--- src/rtl/wm8731_cfg_seq_if.sv ---
// Handshake bundle between the WM8731 config sequencer, system control and the I2C master.
// master = sequencer side, slave = the environment (control logic plus I2C master).
interface wm8731_cfg_seq_if;
    logic        start;
    logic        i2c_busy;
    logic        i2c_done;
    logic        i2c_ack_err;
    logic [23:0] i2c_packet;
    logic        wr_i2c;
    logic        busy;
    logic        done;
    logic        error;
    logic [3:0]  reg_index;

    modport master (
        input  start, i2c_busy, i2c_done, i2c_ack_err,
        output i2c_packet, wr_i2c, busy, done, error, reg_index
    );

    modport slave (
        output start, i2c_busy, i2c_done, i2c_ack_err,
        input  i2c_packet, wr_i2c, busy, done, error, reg_index
    );
endinterface

--- src/rtl/wm8731_cfg_seq.sv ---
// WM8731 power-up sequencer: writes an 11-entry register table over I2C with retry,
// timeout and a settle delay after the codec reset write. Per entry 3+D cycles, wr_i2c held off by i2c_busy.
module wm8731_cfg_seq #(
    parameter logic [7:0] DEV_ADDR       = 8'h34,
    parameter int         MAX_RETRY      = 3,
    parameter int         SETTLE_CYCLES  = 1000,
    parameter int         TIMEOUT_CYCLES = 65535
) (
    input  logic             clk,
    input  logic             rst,
    wm8731_cfg_seq_if.master bus
);
    localparam int TW = $clog2(TIMEOUT_CYCLES + 1);
    localparam int SW = $clog2(SETTLE_CYCLES + 1);

    typedef enum logic [2:0] {IDLE, LOAD, SEND, WAIT, SETTLE, NEXT, DONE, FAIL} state_t;

    state_t          state_q, state_d;
    logic [23:0]     pkt_q, pkt_d;
    logic            wr_q, wr_d;
    logic            busy_q, busy_d;
    logic            done_q, done_d;
    logic            err_q, err_d;
    logic [3:0]      idx_q, idx_d;
    logic [2:0]      retry_q, retry_d;
    logic [TW-1:0]   tmo_q, tmo_d;
    logic [SW-1:0]   settle_q, settle_d;

    // {reg_addr[6:0], reg_data[8:0]}; entry 0 is the R15 reset write.
    function automatic logic [15:0] table_entry(input logic [3:0] idx);
        case (idx)
            4'd0:    table_entry = {7'h0F, 9'h000};
            4'd1:    table_entry = {7'h06, 9'h000};
            4'd2:    table_entry = {7'h00, 9'h017};
            4'd3:    table_entry = {7'h01, 9'h017};
            4'd4:    table_entry = {7'h02, 9'h079};
            4'd5:    table_entry = {7'h03, 9'h079};
            4'd6:    table_entry = {7'h04, 9'h012};
            4'd7:    table_entry = {7'h05, 9'h000};
            4'd8:    table_entry = {7'h07, 9'h00A};
            4'd9:    table_entry = {7'h08, 9'h000};
            4'd10:   table_entry = {7'h09, 9'h001};
            default: table_entry = 16'h0000;
        endcase
    endfunction

    always_comb begin
        state_d  = state_q;
        pkt_d    = pkt_q;
        wr_d     = 1'b0;
        busy_d   = busy_q;
        done_d   = done_q;
        err_d    = err_q;
        idx_d    = idx_q;
        retry_d  = retry_q;
        tmo_d    = tmo_q;
        settle_d = settle_q;
        case (state_q)
            IDLE, DONE, FAIL: begin
                if (state_q == DONE) begin
                    done_d = 1'b1;
                    busy_d = 1'b0;
                end
                if (state_q == FAIL) begin
                    err_d  = 1'b1;
                    busy_d = 1'b0;
                end
                // busy_q is still high in the first DONE/FAIL cycle, so start is ignored there.
                if (bus.start && !busy_q) begin
                    state_d = LOAD;
                    busy_d  = 1'b1;
                    done_d  = 1'b0;
                    err_d   = 1'b0;
                    idx_d   = 4'd0;
                    retry_d = 3'd0;
                end
            end
            LOAD: begin
                pkt_d   = {DEV_ADDR, table_entry(idx_q)};
                state_d = SEND;
            end
            SEND: begin
                if (!bus.i2c_busy) begin
                    wr_d    = 1'b1;
                    tmo_d   = '0;
                    state_d = WAIT;
                end
            end
            WAIT: begin
                if (bus.i2c_done && !bus.i2c_ack_err) begin
                    settle_d = '0;
                    state_d  = (idx_q == 4'd0) ? SETTLE : NEXT;
                end else if (bus.i2c_done || tmo_q == TW'(TIMEOUT_CYCLES - 1)) begin
                    if (retry_q < 3'(MAX_RETRY)) begin
                        retry_d = retry_q + 3'd1;
                        state_d = SEND;
                    end else begin
                        state_d = FAIL;
                    end
                end else begin
                    tmo_d = tmo_q + TW'(1);
                end
            end
            SETTLE: begin
                if (settle_q == SW'(SETTLE_CYCLES - 1)) state_d = NEXT;
                else settle_d = settle_q + SW'(1);
            end
            NEXT: begin
                if (idx_q == 4'd10) begin
                    state_d = DONE;
                end else begin
                    idx_d   = idx_q + 4'd1;
                    retry_d = 3'd0;
                    state_d = LOAD;
                end
            end
            default: state_d = IDLE;
        endcase
    end

    always_ff @(posedge clk or posedge rst) begin
        if (rst) begin
            state_q  <= IDLE;
            pkt_q    <= '0;
            wr_q     <= 1'b0;
            busy_q   <= 1'b0;
            done_q   <= 1'b0;
            err_q    <= 1'b0;
            idx_q    <= '0;
            retry_q  <= '0;
            tmo_q    <= '0;
            settle_q <= '0;
        end else begin
            state_q  <= state_d;
            pkt_q    <= pkt_d;
            wr_q     <= wr_d;
            busy_q   <= busy_d;
            done_q   <= done_d;
            err_q    <= err_d;
            idx_q    <= idx_d;
            retry_q  <= retry_d;
            tmo_q    <= tmo_d;
            settle_q <= settle_d;
        end
    end

    assign bus.i2c_packet = pkt_q;
    assign bus.wr_i2c     = wr_q;
    assign bus.busy       = busy_q;
    assign bus.done       = done_q;
    assign bus.error      = err_q;
    assign bus.reg_index  = idx_q;
endmodule

--- src/flat_wrapper.sv ---
// flat-port wrapper written by rule: the top's interface ports become plain ports
module wm8731_cfg_seq_flat 
#(
    parameter logic [7:0] DEV_ADDR       = 8'h34,
    parameter int         MAX_RETRY      = 3,
    parameter int         SETTLE_CYCLES  = 1000,
    parameter int         TIMEOUT_CYCLES = 65535
)
  (clk, rst, bus_start, bus_i2c_busy, bus_i2c_done, bus_i2c_ack_err, bus_i2c_packet, bus_wr_i2c, bus_busy, bus_done, bus_error, bus_reg_index);
  wm8731_cfg_seq_if bus_i ();
  input  logic clk;
  input  logic rst;
  input wire logic [$bits(bus_i.start)-1:0] bus_start;
  input wire logic [$bits(bus_i.i2c_busy)-1:0] bus_i2c_busy;
  input wire logic [$bits(bus_i.i2c_done)-1:0] bus_i2c_done;
  input wire logic [$bits(bus_i.i2c_ack_err)-1:0] bus_i2c_ack_err;
  output wire logic [$bits(bus_i.i2c_packet)-1:0] bus_i2c_packet;
  output wire logic [$bits(bus_i.wr_i2c)-1:0] bus_wr_i2c;
  output wire logic [$bits(bus_i.busy)-1:0] bus_busy;
  output wire logic [$bits(bus_i.done)-1:0] bus_done;
  output wire logic [$bits(bus_i.error)-1:0] bus_error;
  output wire logic [$bits(bus_i.reg_index)-1:0] bus_reg_index;
  assign bus_i.start = bus_start;
  assign bus_i.i2c_busy = bus_i2c_busy;
  assign bus_i.i2c_done = bus_i2c_done;
  assign bus_i.i2c_ack_err = bus_i2c_ack_err;
  assign bus_i2c_packet = bus_i.i2c_packet;
  assign bus_wr_i2c = bus_i.wr_i2c;
  assign bus_busy = bus_i.busy;
  assign bus_done = bus_i.done;
  assign bus_error = bus_i.error;
  assign bus_reg_index = bus_i.reg_index;
  wm8731_cfg_seq #(.DEV_ADDR(DEV_ADDR), .MAX_RETRY(MAX_RETRY), .SETTLE_CYCLES(SETTLE_CYCLES), .TIMEOUT_CYCLES(TIMEOUT_CYCLES)) u_core (.clk(clk), .rst(rst), .bus(bus_i));
endmodule
--- config.mk ---
export PLATFORM = asap7
export DESIGN_NAME = wm8731_cfg_seq_flat
export DESIGN_NICKNAME = d
export VERILOG_FILES = /design/src/rtl/wm8731_cfg_seq_if.sv /design/src/rtl/wm8731_cfg_seq.sv /design/src/flat_wrapper.sv
export SDC_FILE = /design/constraint.sdc
export NUM_CORES = 1
export LEC_CHECK = 0
export ABC_AREA = 0
export BUFFER_PORTS_ARGS = -buffer_cell BUFx3_ASAP7_75t_R
export CAP_MARGIN = 0
export CORE_ASPECT_RATIO = 1.4
export CORE_MARGIN = 2
export CORE_UTILIZATION = 59
export CORNER = BC
export CTS_CLUSTER_DIAMETER = 25
export CTS_CLUSTER_SIZE = 14
export DETAILED_ROUTE_END_ITERATION = 8
export MAX_ROUTING_LAYER = M5
export PLACE_DENSITY_LB_ADDON = 0.15
export RECOVER_POWER = 25
export SETUP_SLACK_MARGIN = 40.0
export SYNTH_ARGS = -nofsm -noshare
export SYNTH_HDL_FRONTEND = slang
export SYNTH_SLANG_ARGS = --single-unit
--- constraint.sdc ---
# times in ps, capacitances in fF
create_clock -name clk -period 274 [get_ports clk]
set_clock_uncertainty 15 [all_clocks]
set_input_delay 54.8 -clock clk [delete_from_list [all_inputs] [get_ports clk]]
set_output_delay 54.8 -clock clk [all_outputs]
set_load 1 [all_outputs]
After elaboration in Yosys (flattened, before gate mapping):

Memory sizes are Yosys's and may differ from the RTL's. A register that Yosys moved wholly into a read port is not among the register bits.
Index checks and enable logic that the tools add are counted.

* output and inout bits: 32
* bits in registers: 57
* word-level logic and storage cells: 94
* memories kept: 1
* input bits: 6
* memory bits (read-only): 176

Memory list
* (no name shown): words 16, bits a word 11, rd ports 1, clocked after memory_dff 1, wr ports 0, line wm8731_cfg_seq.sv:31 `case (idx)`

* order comparisons: 1
* add/subtract/negate cells: 4
* muxes and demuxes: 34
* reduce and logical (&&, ||, !) cells: 23
* equal/unequal tests: 21

Operator list (number)
* two-way mux 16 bit: 3
* two-way mux 3 bit: 12
* one-hot mux 16 bit (2 select lines): 1
* two-way mux 10 bit: 2
* one-hot mux 10 bit (2 select lines): 1
* one-hot mux 3 bit (6 select lines): 1
* adder 16 x 1 -> 16 bit (second input constant): 1
* equality test 16 bit (second input constant): 1
* equality test 3 bit (second input constant): 4
* adder 10 x 1 -> 10 bit (second input constant): 1
* equality test 10 bit (second input constant): 1
* two-way mux 1 bit: 10
* != test 2 x 1 -> 1 bit (second input constant): 5
* != test 2 bit (second input constant): 5
* nonzero test 2 bit: 5
* one-hot mux 3 bit (3 select lines): 1
* two-way mux 4 bit: 2
* one-hot mux 4 bit (2 select lines): 1
* AND reduction 4 bit: 2
* equality test 3 x 2 -> 1 bit (second input constant): 2
* AND reduction 2 bit: 3
* AND reduction 3 bit: 2
* AND reduction 6 bit: 1
* nonzero test 3 bit: 2
* other kinds (12): 14

Longest topological paths before layout:

Gate-level depths: netlist (run 1).

* depth after elaboration: 5
* gate-level depth with buffers: 7
* depth with buffers taken out: 5

Worst setup path after synthesis (run 1):

No wires, ideal clock.

* path type: register to register
* start: register u_core.tmo_q[2]
* end: register u_core.tmo_q[15]
* setup slack: 52.5 ps
* path buffers: 0
* data arrival time: 191.0 ps
* stages on the path, launching flop included: 6
* library setup time: 15.5 ps
* cells stage by stage: DFFASRHQNx1 -> OR5x1 -> OR4x1 -> OR2x2 -> OR3x1 -> AOI22x1

* longest elaborated chain between the ends: 4
* elaborated cells between the ends (all ways): 8
* classes of those cells: 1 x add/sub; 2 x eq/ne; 3 x mux; 2 x reduce/logical

Ends and longest elaborated chain
* start: declaration: line wm8731_cfg_seq.sv:26 `logic [TW-1:0] tmo_q, tmo_d;`
* start signal: assignment: line wm8731_cfg_seq.sv:142 `tmo_q <= tmo_d;`
* adder 16 x 1 -> 16 bit or equality test 16 bit (tied branches): line wm8731_cfg_seq.sv:101, wm8731_cfg_seq.sv:93
* two-way mux 16 bit or logical OR 1 bit (tied branches): line wm8731_cfg_seq.sv:93 `end else if (bus.i2c_done || tmo_q == TW'(TIMEOUT_CYCLES - 1)) begin`
* two-way mux 16 bit or != test 2 bit (tied branches)
* one-hot mux 16 bit (2 select lines) or AND reduction 4 bit (tied branches)

Parallel ways exist; a longest one is shown, timed or not. The select of a mux whose other input is x is not followed.
A chain may end at the register's enable or synchronous reset.

Worst setup path after layout (run 1):

* start: register u_core.tmo_q[3]
* end: register u_core.tmo_q[15]

The elaborated chain is that of the path after synthesis.

==> qor.yml, run 1 <==
status: "finished clean"
finalWorstSetupSlack_ps: 45.1
io_buffers: 27
place_ws_ps: 24.9
clk_pin_slew_ps: 32
postRouteAntennaNets: 0
drv_cap: 0
start_util_pct: 60.8
p_per_area_nw_per_um2: 26200
yosysUniqueCellTypes: 39
via_per_inst: 6.83
crit_path_end_kind: "register"
worstReg2RegEnd: "u_core.tmo_q[15]"
cp.arrival_ps: 242
p_leak_nw: 27.6
rsz0062_at_grt: "no"
area_delta_synth_final_pct: 16.7
cts.sinks: 51
syn_inst: 338
synth_most_common_cell: "DFFASRHQNx1"
route.m4.wl_microns: 61
dp_hpwl_microns: 673
postRouteWirelength_microns: 893
path_class: "register to register"
syn_area_sq_um: 46.1
holdWs_ps: 22.8
synthArstFlopShare_pct: 100
cp_max_fo: 6
ff2ff_setup_slack_ps: 45
post_drt_wl_per_cell_microns: 1.78
grt_max_degree: 52
synth_warnings: 1
fin_setup_tns_ps: 0
route.vias.total: 3427
die-area_sq_um: 166
hold_buffers: 0
worst_pin_slew_ps: 166
grt_overflow: 0
top_layer: "M5"
peakVddDrop_mv: 5.86
syn_area_per_cell_sq_um: 0.137
finalMaxSlewViolations: 0
clockRootBuffer: "BUFx2"
dr.pass1.iters: 4
r2r_cells: 5
worstSetupEndpoint: "u_core.tmo_q[15]"
die_y_microns: 14.5
tritoncts: "done"
grt_pass1_wl_mm: 1.45
first_global_vias: 3062
ys_top_cells_by_count: "DFFASRHQNx1 (51), INVx1 (36), BUFx2 (25)"
rr_startpoint: "u_core.tmo_q[3]"
post-route-drc-count: 0
start_kind: "register"
period_minus_slack_ps: 229
required_ps: 287
seq_area_frac_synth_pct: 41.9
rows: 38
n_antenna_cell: 0
boundaryPins: 38
max_freq_ghz: 4.37
htreeDepth: 2
synth_top_area_share_pct: 41.9
yosys-top-cells-area: "DFFASRHQNx1 (42%), OAI21x1 (5.8%), OA21x2 (4.9%), AO21x1 (4.5%), BUFx2 (3.9%)"
final_net_count: 432
drive_gt1_share_pct: 31.7
grt_use_total_pct: 8.48
post-route-period-util_pct: 83.5
relSlewSlack_pct: 48.0
wl_m3_microns: 488
core_area_sq_um: 75.9
hold_violations: 0
startpoint: "u_core.tmo_q[3]"
die_x_microns: 11.5
ys.flop_type: "DFFASRHQNx1"
total_power_mw: 1.41
globalplace.congestion: 0.609
clockBufferDepth: 2
insertion_delay_ps: 43
ys_ff_latch: 51
synth_top_cell_by_area: "DFFASRHQNx1"
finalSetupViolCount: 0
wl_m2_microns: 319
drtIter0Drc: 127
min_path_type: "register to register"
numCtsBuffers: 5
==> flip-flops by register name, summed over array words and instances, names as in the netlist <==
name	flops
u_core.bus.error	1
u_core.bus.done	1
u_core.retry_q	3
u_core.bus.reg_index	4
u_core.bus.i2c_packet	11
u_core.tmo_q	16
u_core.state_q	3
u_core.settle_q	10
u_core.bus.wr_i2c	1
u_core.bus.busy	1
==> per-stage QoR <==
step | cell area (sq um) | std cells | util, %
after floorplan | 48.7 | 397 | -
after global placement | 52.0 | 482 | 68.5
after detailed placement | 52.0 | 482 | 68.5
after CTS | 53.5 | 499 | 70.5
after global routing | 53.8 | 502 | 70.9
final | 53.8 | 502 | 70.9
==> layout make-up <==
type	count	area [sq um]
repair buffers	52	4.64
flip-flops and latches	51	19.3
tie cells	61	2.67
well taps	76	2.22
clock inverters	1	0.0729
inverters	37	1.66
fillers	441	22.1
clock buffers	6	0.437
multi-input cells	218	22.8
==> layout by cell type, fill, tap and decap left out, types with 2 or more instances in the layout <==
master,n
AND2x2,13
AND3x1,19
AND4x1,6
AO21x1,24
AO31x2,2
AO32x1,6
AOI21x1,10
AOI22x1,2
BUFx2,8
BUFx3,48
BUFx6f,2
DFFASRHQNx1,51
INVx1,34
INVx2,3
NAND2x1,12
NAND3x1,2
NOR2x1,7
OA211x2,12
OA21x2,22
OAI21x1,23
OAI22x1,2
OR2x2,10
OR2x4,2
OR3x1,18
OR4x1,6
OR4x2,2
OR5x1,4
TIEHIx1,51
TIELOx1,10
XOR2x2,2
==> timing repair <==
action,in CTS,in global routing
setup buffers,10,3
resized for setup,2,7
pin swaps,1,2
setup endpoints to repair,26,9
==> how the worst min path moves through the flow <==
stage,start,endpoint,cells after the start
6_report,u_core.bus.i2c_packet[18],u_core.bus.i2c_packet[18],1
3_5_place_dp,u_core.bus.i2c_packet[18],u_core.bus.i2c_packet[18],1
5_1_grt,bus_i2c_busy,u_core.bus.wr_i2c,3
3_3_place_gp,u_core.bus.i2c_packet[18],u_core.bus.i2c_packet[18],1
4_1_cts,u_core.bus.i2c_packet[18],u_core.bus.i2c_packet[18],1
2_1_floorplan,u_core.bus.i2c_packet[18],u_core.bus.i2c_packet[18],1
==> power breakdown <==
part	switching, mW	total, mW	internal, mW
Combinational	0.405	0.807	0.402
Clock	0.0862	0.118	0.0317
Sequential	0.106	0.488	0.382
Total	0.596	1.41	0.816
==> critical path: stages (launching register included) <==
cell and delay (ps):
DFFASRHQNx1 54, OR5x2 50, OR4x1 36, OR2x2 25, OR3x1 24, AOI22x1 10
==> kinds of logic after synthesis <==
group           Yosys count  share of synthesized area (%)
compound gates          108                           26.5
xor+xnor                  3                           1.04
buf+inv                  67                           8.69
flops                    51                           41.9
other cells               2                          0.190
simple gates            107                           21.7
==> routing by layer <==
metal | vias to the layer above | track usage, %
M7 | - | -
M6 | 0 | -
M1 | 1292 | -
M5 | 0 | 1.95
M4 | 24 | 1.44
M2 | 1939 | 13.7
M3 | 172 | 14.3
Power figures use the tool's default switching activity.
==> run 2: changes to the inputs <==
--- a/config.mk
+++ b/config.mk
@@ -5,12 +5,12 @@
 export SDC_FILE = /design/constraint.sdc
 export NUM_CORES = 1
 export LEC_CHECK = 0
-export ABC_AREA = 0
+export ABC_AREA = 1
 export BUFFER_PORTS_ARGS = -buffer_cell BUFx3_ASAP7_75t_R
 export CAP_MARGIN = 0
 export CORE_ASPECT_RATIO = 1.4
 export CORE_MARGIN = 2
-export CORE_UTILIZATION = 59
+export CORE_UTILIZATION = 54
 export CORNER = BC
 export CTS_CLUSTER_DIAMETER = 25
 export CTS_CLUSTER_SIZE = 14
==> constraint.sdc (replaced) <==
# times in ps, capacitances in fF
create_clock -name clk -period 184 [get_ports clk]
set_clock_uncertainty 15 [all_clocks]
set_input_delay 36.8 -clock clk [delete_from_list [all_inputs] [get_ports clk]]
set_output_delay 36.8 -clock clk [all_outputs]
set_load 1 [all_outputs]
==> qor.yml, run 2 <==
dr.pass1.iters: 3
fin_setup_tns_ps: -302
route.vias.total: 3967
rsz0062_at_grt: "yes"
finalSetupViolCount: 43
cts.sinks: 51
grt_use_total_pct: 9.26
drv_cap: 0
globalplace.congestion: 0.610
mostFrequentLayoutCell: "BUFx3"
p_leak_nw: 52.7
core_area_sq_um: 94.3
grt_overflow: 0
n_antenna_cell: 0
yosys-top-cells-area: "DFFASRHQNx1 (37%), NAND2x1 (12%), OAI21x1 (10%), NOR2x1 (8.9%), INVx1 (4.5%)"
crit_chain: "BUFx6f -> BUFx3 -> NAND3x1 -> NOR2x1 -> NOR2x2 -> BUFx6f -> OAI21x1 -> NAND2x1"
final_net_count: 610
die-area_sq_um: 194
drtIter0Drc: 78
required_ps: 200
critPathSlowestCell: "DFFASRHQNx1"
die_x_microns: 12.4
grt_max_degree: 52
rows: 42
clockRootBuffer: "BUFx4"
dp.cells: 641
worst_pin_slew_ps: 170
max_freq_ghz: 5.05
ys.flop_type: "DFFASRHQNx1"
postRouteWirelength_mm: 1.10
boundaryPins: 38
cp.arrival_ps: 215
p_comb_share_pct: 14.0
hold_violations: 0
fin_util_pct: 78.2
path_common_cell: "BUFx6f"
cp_max_fo: 8
insertion_delay_ps: 45
post-route-period-util_pct: 108
p_per_area_nw_per_um2: 8010
finalWorstSetupSlack_ps: -14.2
drive_gt1_share_pct: 41.2
postRouteAntennaNets: 0
holdWs_ps: 2.40
final_area_sq_um: 73.8
yosysUniqueCellTypes: 35
path_delay_family: "simple AND/OR/NAND/NOR gates"
seq_area_frac_synth_pct: 36.5
placed_cell_area_sq_um: 66.7
die_y_microns: 15.7
largest_register_ffs: 16
period_minus_slack_ps: 198
path_class: "register to register"
post_drt_wl_per_cell_microns: 1.60
syn_area_per_cell_sq_um: 0.130
final_cell_mix: "BUFx3 (128), DFFASRHQNx1 (51), TIEHIx1 (51)"
grt_pass1_wl_mm: 1.82
htreeDepth: 2
regMostFlops: "u_core.tmo_q"
tritoncts: "done"
io_buffers: 27
finalMaxSlewViolations: 0
internal-power_uw: 396
synthArstFlopShare_pct: 100
clockBufferDepth: 2
synth_top_cell_by_area: "DFFASRHQNx1"
start_util_pct: 56.2
post-route-drc-count: 0
min_path_type: "primary input to register"
stdcell_count: 689
synth_warnings: 1
dp_hpwl_microns: 815
status: "finished with violations"
peakVddDrop_mv: 3.91
crit_path_end_kind: "register"
max_stage_delay_ps: 45
area_delta_synth_final_pct: 39.3
p_switching_uw: 195
ys_top_cells_by_count: "NAND2x1 (70), INVx1 (55), NOR2x1 (54)"
power_frac_clock_pct: 36.9
via_per_inst: 5.76
clk_pin_slew_ps: 21
synth_top_area_share_pct: 36.5
syn_inst: 408
p_seq_share_pct: 49.1
syn_area_sq_um: 53.0
synth_most_common_cell: "NAND2x1"
violations: "negative setup slack"
start_kind: "register"
numCtsBuffers: 5
path_buf_inv: 3
switching_share_pct: 33.0
ys_ff_latch: 51
first_global_vias: 3954
relSlewSlack_pct: 46.8
run 2: cell types whose count changed after synthesis, moves of 9 or more:
cell     change
OR3x1       -18
NOR2x1      +46
AO21x1      -13
XOR2x2       +9
OA21x2      -17
AND3x1      -12
OAI21x1     +23
OR2x2        -9
OA211x2     -11
NAND2x1     +58
INVx1       +19
run 2: worst min-delay path, cell delays in order:
cell and delay, ps:
BUFx2 10, BUFx3 13, NOR2x1 13
run 2: cell families after synthesis:
| family | synth area share [%] |
|---|---|
| simple gates | 29.8 |
| other cells | 0.165 |
| buf+inv | 10.0 |
| compound gates | 19.0 |
| flops | 36.5 |
| xor+xnor | 4.54 |
run 2: metal layers:
metal | track usage (%) | wire (microns)
M2 | 12.7 | 331
M3 | 17.4 | 664
M4 | 1.78 | 65
M5 | 1.94 | 38
M6 | - | 0
M7 | - | 0
run 2: path summary, 6_finish.rpt:
| check | start | to | slack, ps | cells past startpoint |
|---|---|---|---|---|
| setup / recovery | u_core.state_q[2] | u_core.tmo_q[10] | -14 | 8 |
| hold reg to reg | u_core.bus.i2c_packet[6] | u_core.bus.i2c_packet[6] | 23 | 1 |
| hold / removal | bus_i2c_busy | u_core.bus.wr_i2c | 2 | 3 |
| setup reg to reg | u_core.state_q[2] | u_core.tmo_q[10] | -14 | 8 |
| max in group asynchronous | rst | u_core.bus.wr_i2c | 84 | 4 |
| min in group asynchronous | rst | u_core.tmo_q[15] | 37 | 4 |
run 2: area by class of cell:
cell class	instances	area, sq um
Clock inverter	2	0.146
Clock buffer	6	0.583
Multi-Input combinational cell	267	30.3
Inverter	61	3.09
Tie cell	61	2.67
Tap cell	84	2.45
Fill cell	461	20.5
Timing Repair Buffer	157	15.2
Sequential cell	51	19.3
run 2: stage by stage:
stage	setup slack (ps)	power, mW
2_1_floorplan	-23.7	0.356
5_1_grt	-20.8	0.612
4_1_cts	-14.0	0.591
3_5_place_dp	-15.7	0.372
6_report	-14.2	0.591
3_3_place_gp	-13.1	0.371
run 2: power by group through the flow:
stage | Sequential, mW | Clock, mW | Combinational, mW
after global routing | 0.291 | 0.234 | 0.0869
after floorplan | 0.301 | 0 | 0.0550
after global placement | 0.299 | 0 | 0.0718
after detailed placement | 0.299 | 0 | 0.0724
final | 0.290 | 0.218 | 0.0824
after CTS | 0.290 | 0.219 | 0.0815
run 2: timing repair:
item | CTS | global route
endpoints found under the hold margin | 21 | 0
setup buffers | 28 | 9
pin swaps | 36 | 25
cloned | 1 | 0
setup endpoints to repair | 72 | 72
hold buffers | 2 | 0
resized for setup | 43 | 22
==> run 3: changes to the inputs <==
--- a/config.mk
+++ b/config.mk
@@ -10,7 +10,7 @@
 export CAP_MARGIN = 0
 export CORE_ASPECT_RATIO = 1.4
 export CORE_MARGIN = 2
-export CORE_UTILIZATION = 54
+export CORE_UTILIZATION = 40
 export CORNER = BC
 export CTS_CLUSTER_DIAMETER = 25
 export CTS_CLUSTER_SIZE = 14
==> qor.yml, run 3 (synthesis gave the netlist of run 2 again) <==
boundaryPins: 38
insertion_delay_ps: 46
wl_m3_microns: 630
crit_cells: 9
clockRootBuffer: "BUFx4"
final_cell_mix: "BUFx3 (146), NAND2x1 (52), DFFASRHQNx1 (51), TIEHIx1 (51)"
top_layer: "M5"
rr_startpoint: "u_core.state_q[2]"
crit_chain: "BUFx6f -> BUFx6f -> NAND2x1 -> NAND2x1 -> NOR2x1 -> NOR2x2 -> NAND2x1 -> OAI21x1 -> NAND2x1"
cp_max_fo: 4
min_delay_path_depth: 4
worst_pin_slew_ps: 172
cp.arrival_ps: 215
fillers: 734
p_per_area_nw_per_um2: 7820
die-area_sq_um: 242
post-route-drc-count: 0
drive_gt1_share_pct: 43.0
critPathSlowestCell: "DFFASRHQNx1"
route.vias.total: 3986
drv_cap: 0
core_area_sq_um: 128
place_ws_ps: -19.8
n_antenna_cell: 0
cts.sinks: 51
final_net_count: 630
post-route-period-util_pct: 107
violations: "negative setup slack"
rsz0062_at_grt: "yes"
area_delta_synth_final_pct: 43.9
grt_max_degree: 52
path_buf_inv: 2
first_global_vias: 3918
largest_register_ffs: 16
period_minus_slack_ps: 198
max_freq_ghz: 5.06
drtIter0Drc: 59
grt_overflow: 0
via_per_inst: 5.51
finalMaxSlewViolations: 0
wl_m2_microns: 405
internal-power_uw: 392
postRouteAntennaNets: 0
htreeDepth: 2
min_path_type: "primary input to register"
switching_share_pct: 34.3
globalplace.congestion: 0.605
p_seq_share_pct: 48.7
total_power_uw: 596
peakVddDrop_mv: 3.64
start_util_pct: 41.4
status: "finished with violations"
fin_util_pct: 59.6
dp_hpwl_microns: 821
grt_pass1_wl_mm: 1.78
crit_path_end_kind: "register"
p_switching_uw: 205
relSlewSlack_pct: 46.2
numCtsBuffers: 5
p_leak_nw: 56.1
ff2ff_setup_slack_ps: -14
rows: 49
p_comb_share_pct: 13.7
startpoint: "u_core.state_q[2]"
path_common_cell: "NAND2x1"
die_y_microns: 17.6
max_stage_delay_ps: 45
finalWorstSetupSlack_ps: -13.8
stdcell_count: 723
worstSetupEndpoint: "u_core.retry_q[0]"
post_drt_wl_per_cell_microns: 1.54
finalSetupViolCount: 34
dp.cells: 659
r2r_cells: 9
die_x_microns: 13.7
clk_pin_slew_ps: 23
required_ps: 202
regMostFlops: "u_core.tmo_q"
grt_use_total_pct: 7.21
mostFrequentLayoutCell: "BUFx3"
postRouteWirelength_mm: 1.11
clockBufferDepth: 2
io_buffers: 27
worstReg2RegEnd: "u_core.retry_q[0]"
tritoncts: "done"
route.m4.wl_microns: 43
start_kind: "register"
dr.pass1.iters: 2
path_delay_family: "simple AND/OR/NAND/NOR gates"
hold_violations: 0
power_frac_clock_pct: 37.5
path_class: "register to register"
==> run 3: worst min-delay path by stage <==
stage / start / endpoint / slack [ps]
after CTS: rst / u_core.tmo_q[15] / 9
after global routing: bus_i2c_busy / u_core.bus.wr_i2c / 8
after global placement: u_core.bus.i2c_packet[18] / u_core.bus.i2c_packet[18] / 22
final: bus_i2c_busy / u_core.bus.wr_i2c / 9
after floorplan: bus_i2c_busy / u_core.bus.wr_i2c / 20
after detailed placement: u_core.bus.i2c_packet[18] / u_core.bus.i2c_packet[18] / 22
==> run 3: repair_timing <==
action | in CTS | in global routing
hold endpoints to repair | 31 | 0
endpoints found under the setup margin | 73 | 73
resized for setup | 45 | 28
gates cloned | 0 | 3
hold buffers | 1 | 0
pin swaps | 34 | 20
setup buffers | 39 | 13
==> run 3: layout make-up <==
| class | count | area (sq um) | share of cell area (%) |
|---|---|---|---|
| Multi-Input combinational cell | 267 | 30.3 | 39.8 |
| Sequential cell | 51 | 19.3 | 25.4 |
| Timing Repair Buffer | 177 | 17.2 | 22.5 |
| Inverter | 61 | 3.15 | 4.13 |
| Tap cell | 98 | 2.86 | 3.75 |
| Tie cell | 61 | 2.67 | 3.50 |
| Clock buffer | 5 | 0.510 | 0.670 |
| Clock inverter | 3 | 0.233 | 0.306 |
==> run 3: power groups by stage <==
stage	Combinational [mW]	Clock [mW]	Sequential, mW
floorplan	0.0550	0	0.301
global placement	0.0714	0	0.300
detailed placement	0.0718	0	0.300
CTS	0.0772	0.229	0.291
global route	0.0866	0.240	0.291
finish	0.0820	0.224	0.291
==> run 3: per-layer routing <==
layer	vias up	global-route usage, %
M4	28	1.07
M3	98	13.1
M7	-	-
M5	0	1.58
M6	0	-
M1	1634	-
M2	2226	10.8
==> run 3: tightest hold or removal path, cell delays in order <==
cell    delay, ps
BUFx3          12
NOR2x2          9
BUFx3          13
BUFx3          11
==> run 3: per-stage QoR <==
| stage | setup TNS, ps | hold WS, ps | instance area, sq um |
|---|---|---|---|
| after floorplan | -575 | 20.0 | 56.0 |
| after global placement | -363 | 22.5 | 67.4 |
| after detailed placement | -421 | 22.3 | 67.4 |
| after CTS | -262 | 9.20 | 73.6 |
| after global routing | -486 | 8.02 | 76.2 |
| final | -275 | 8.98 | 76.2 |
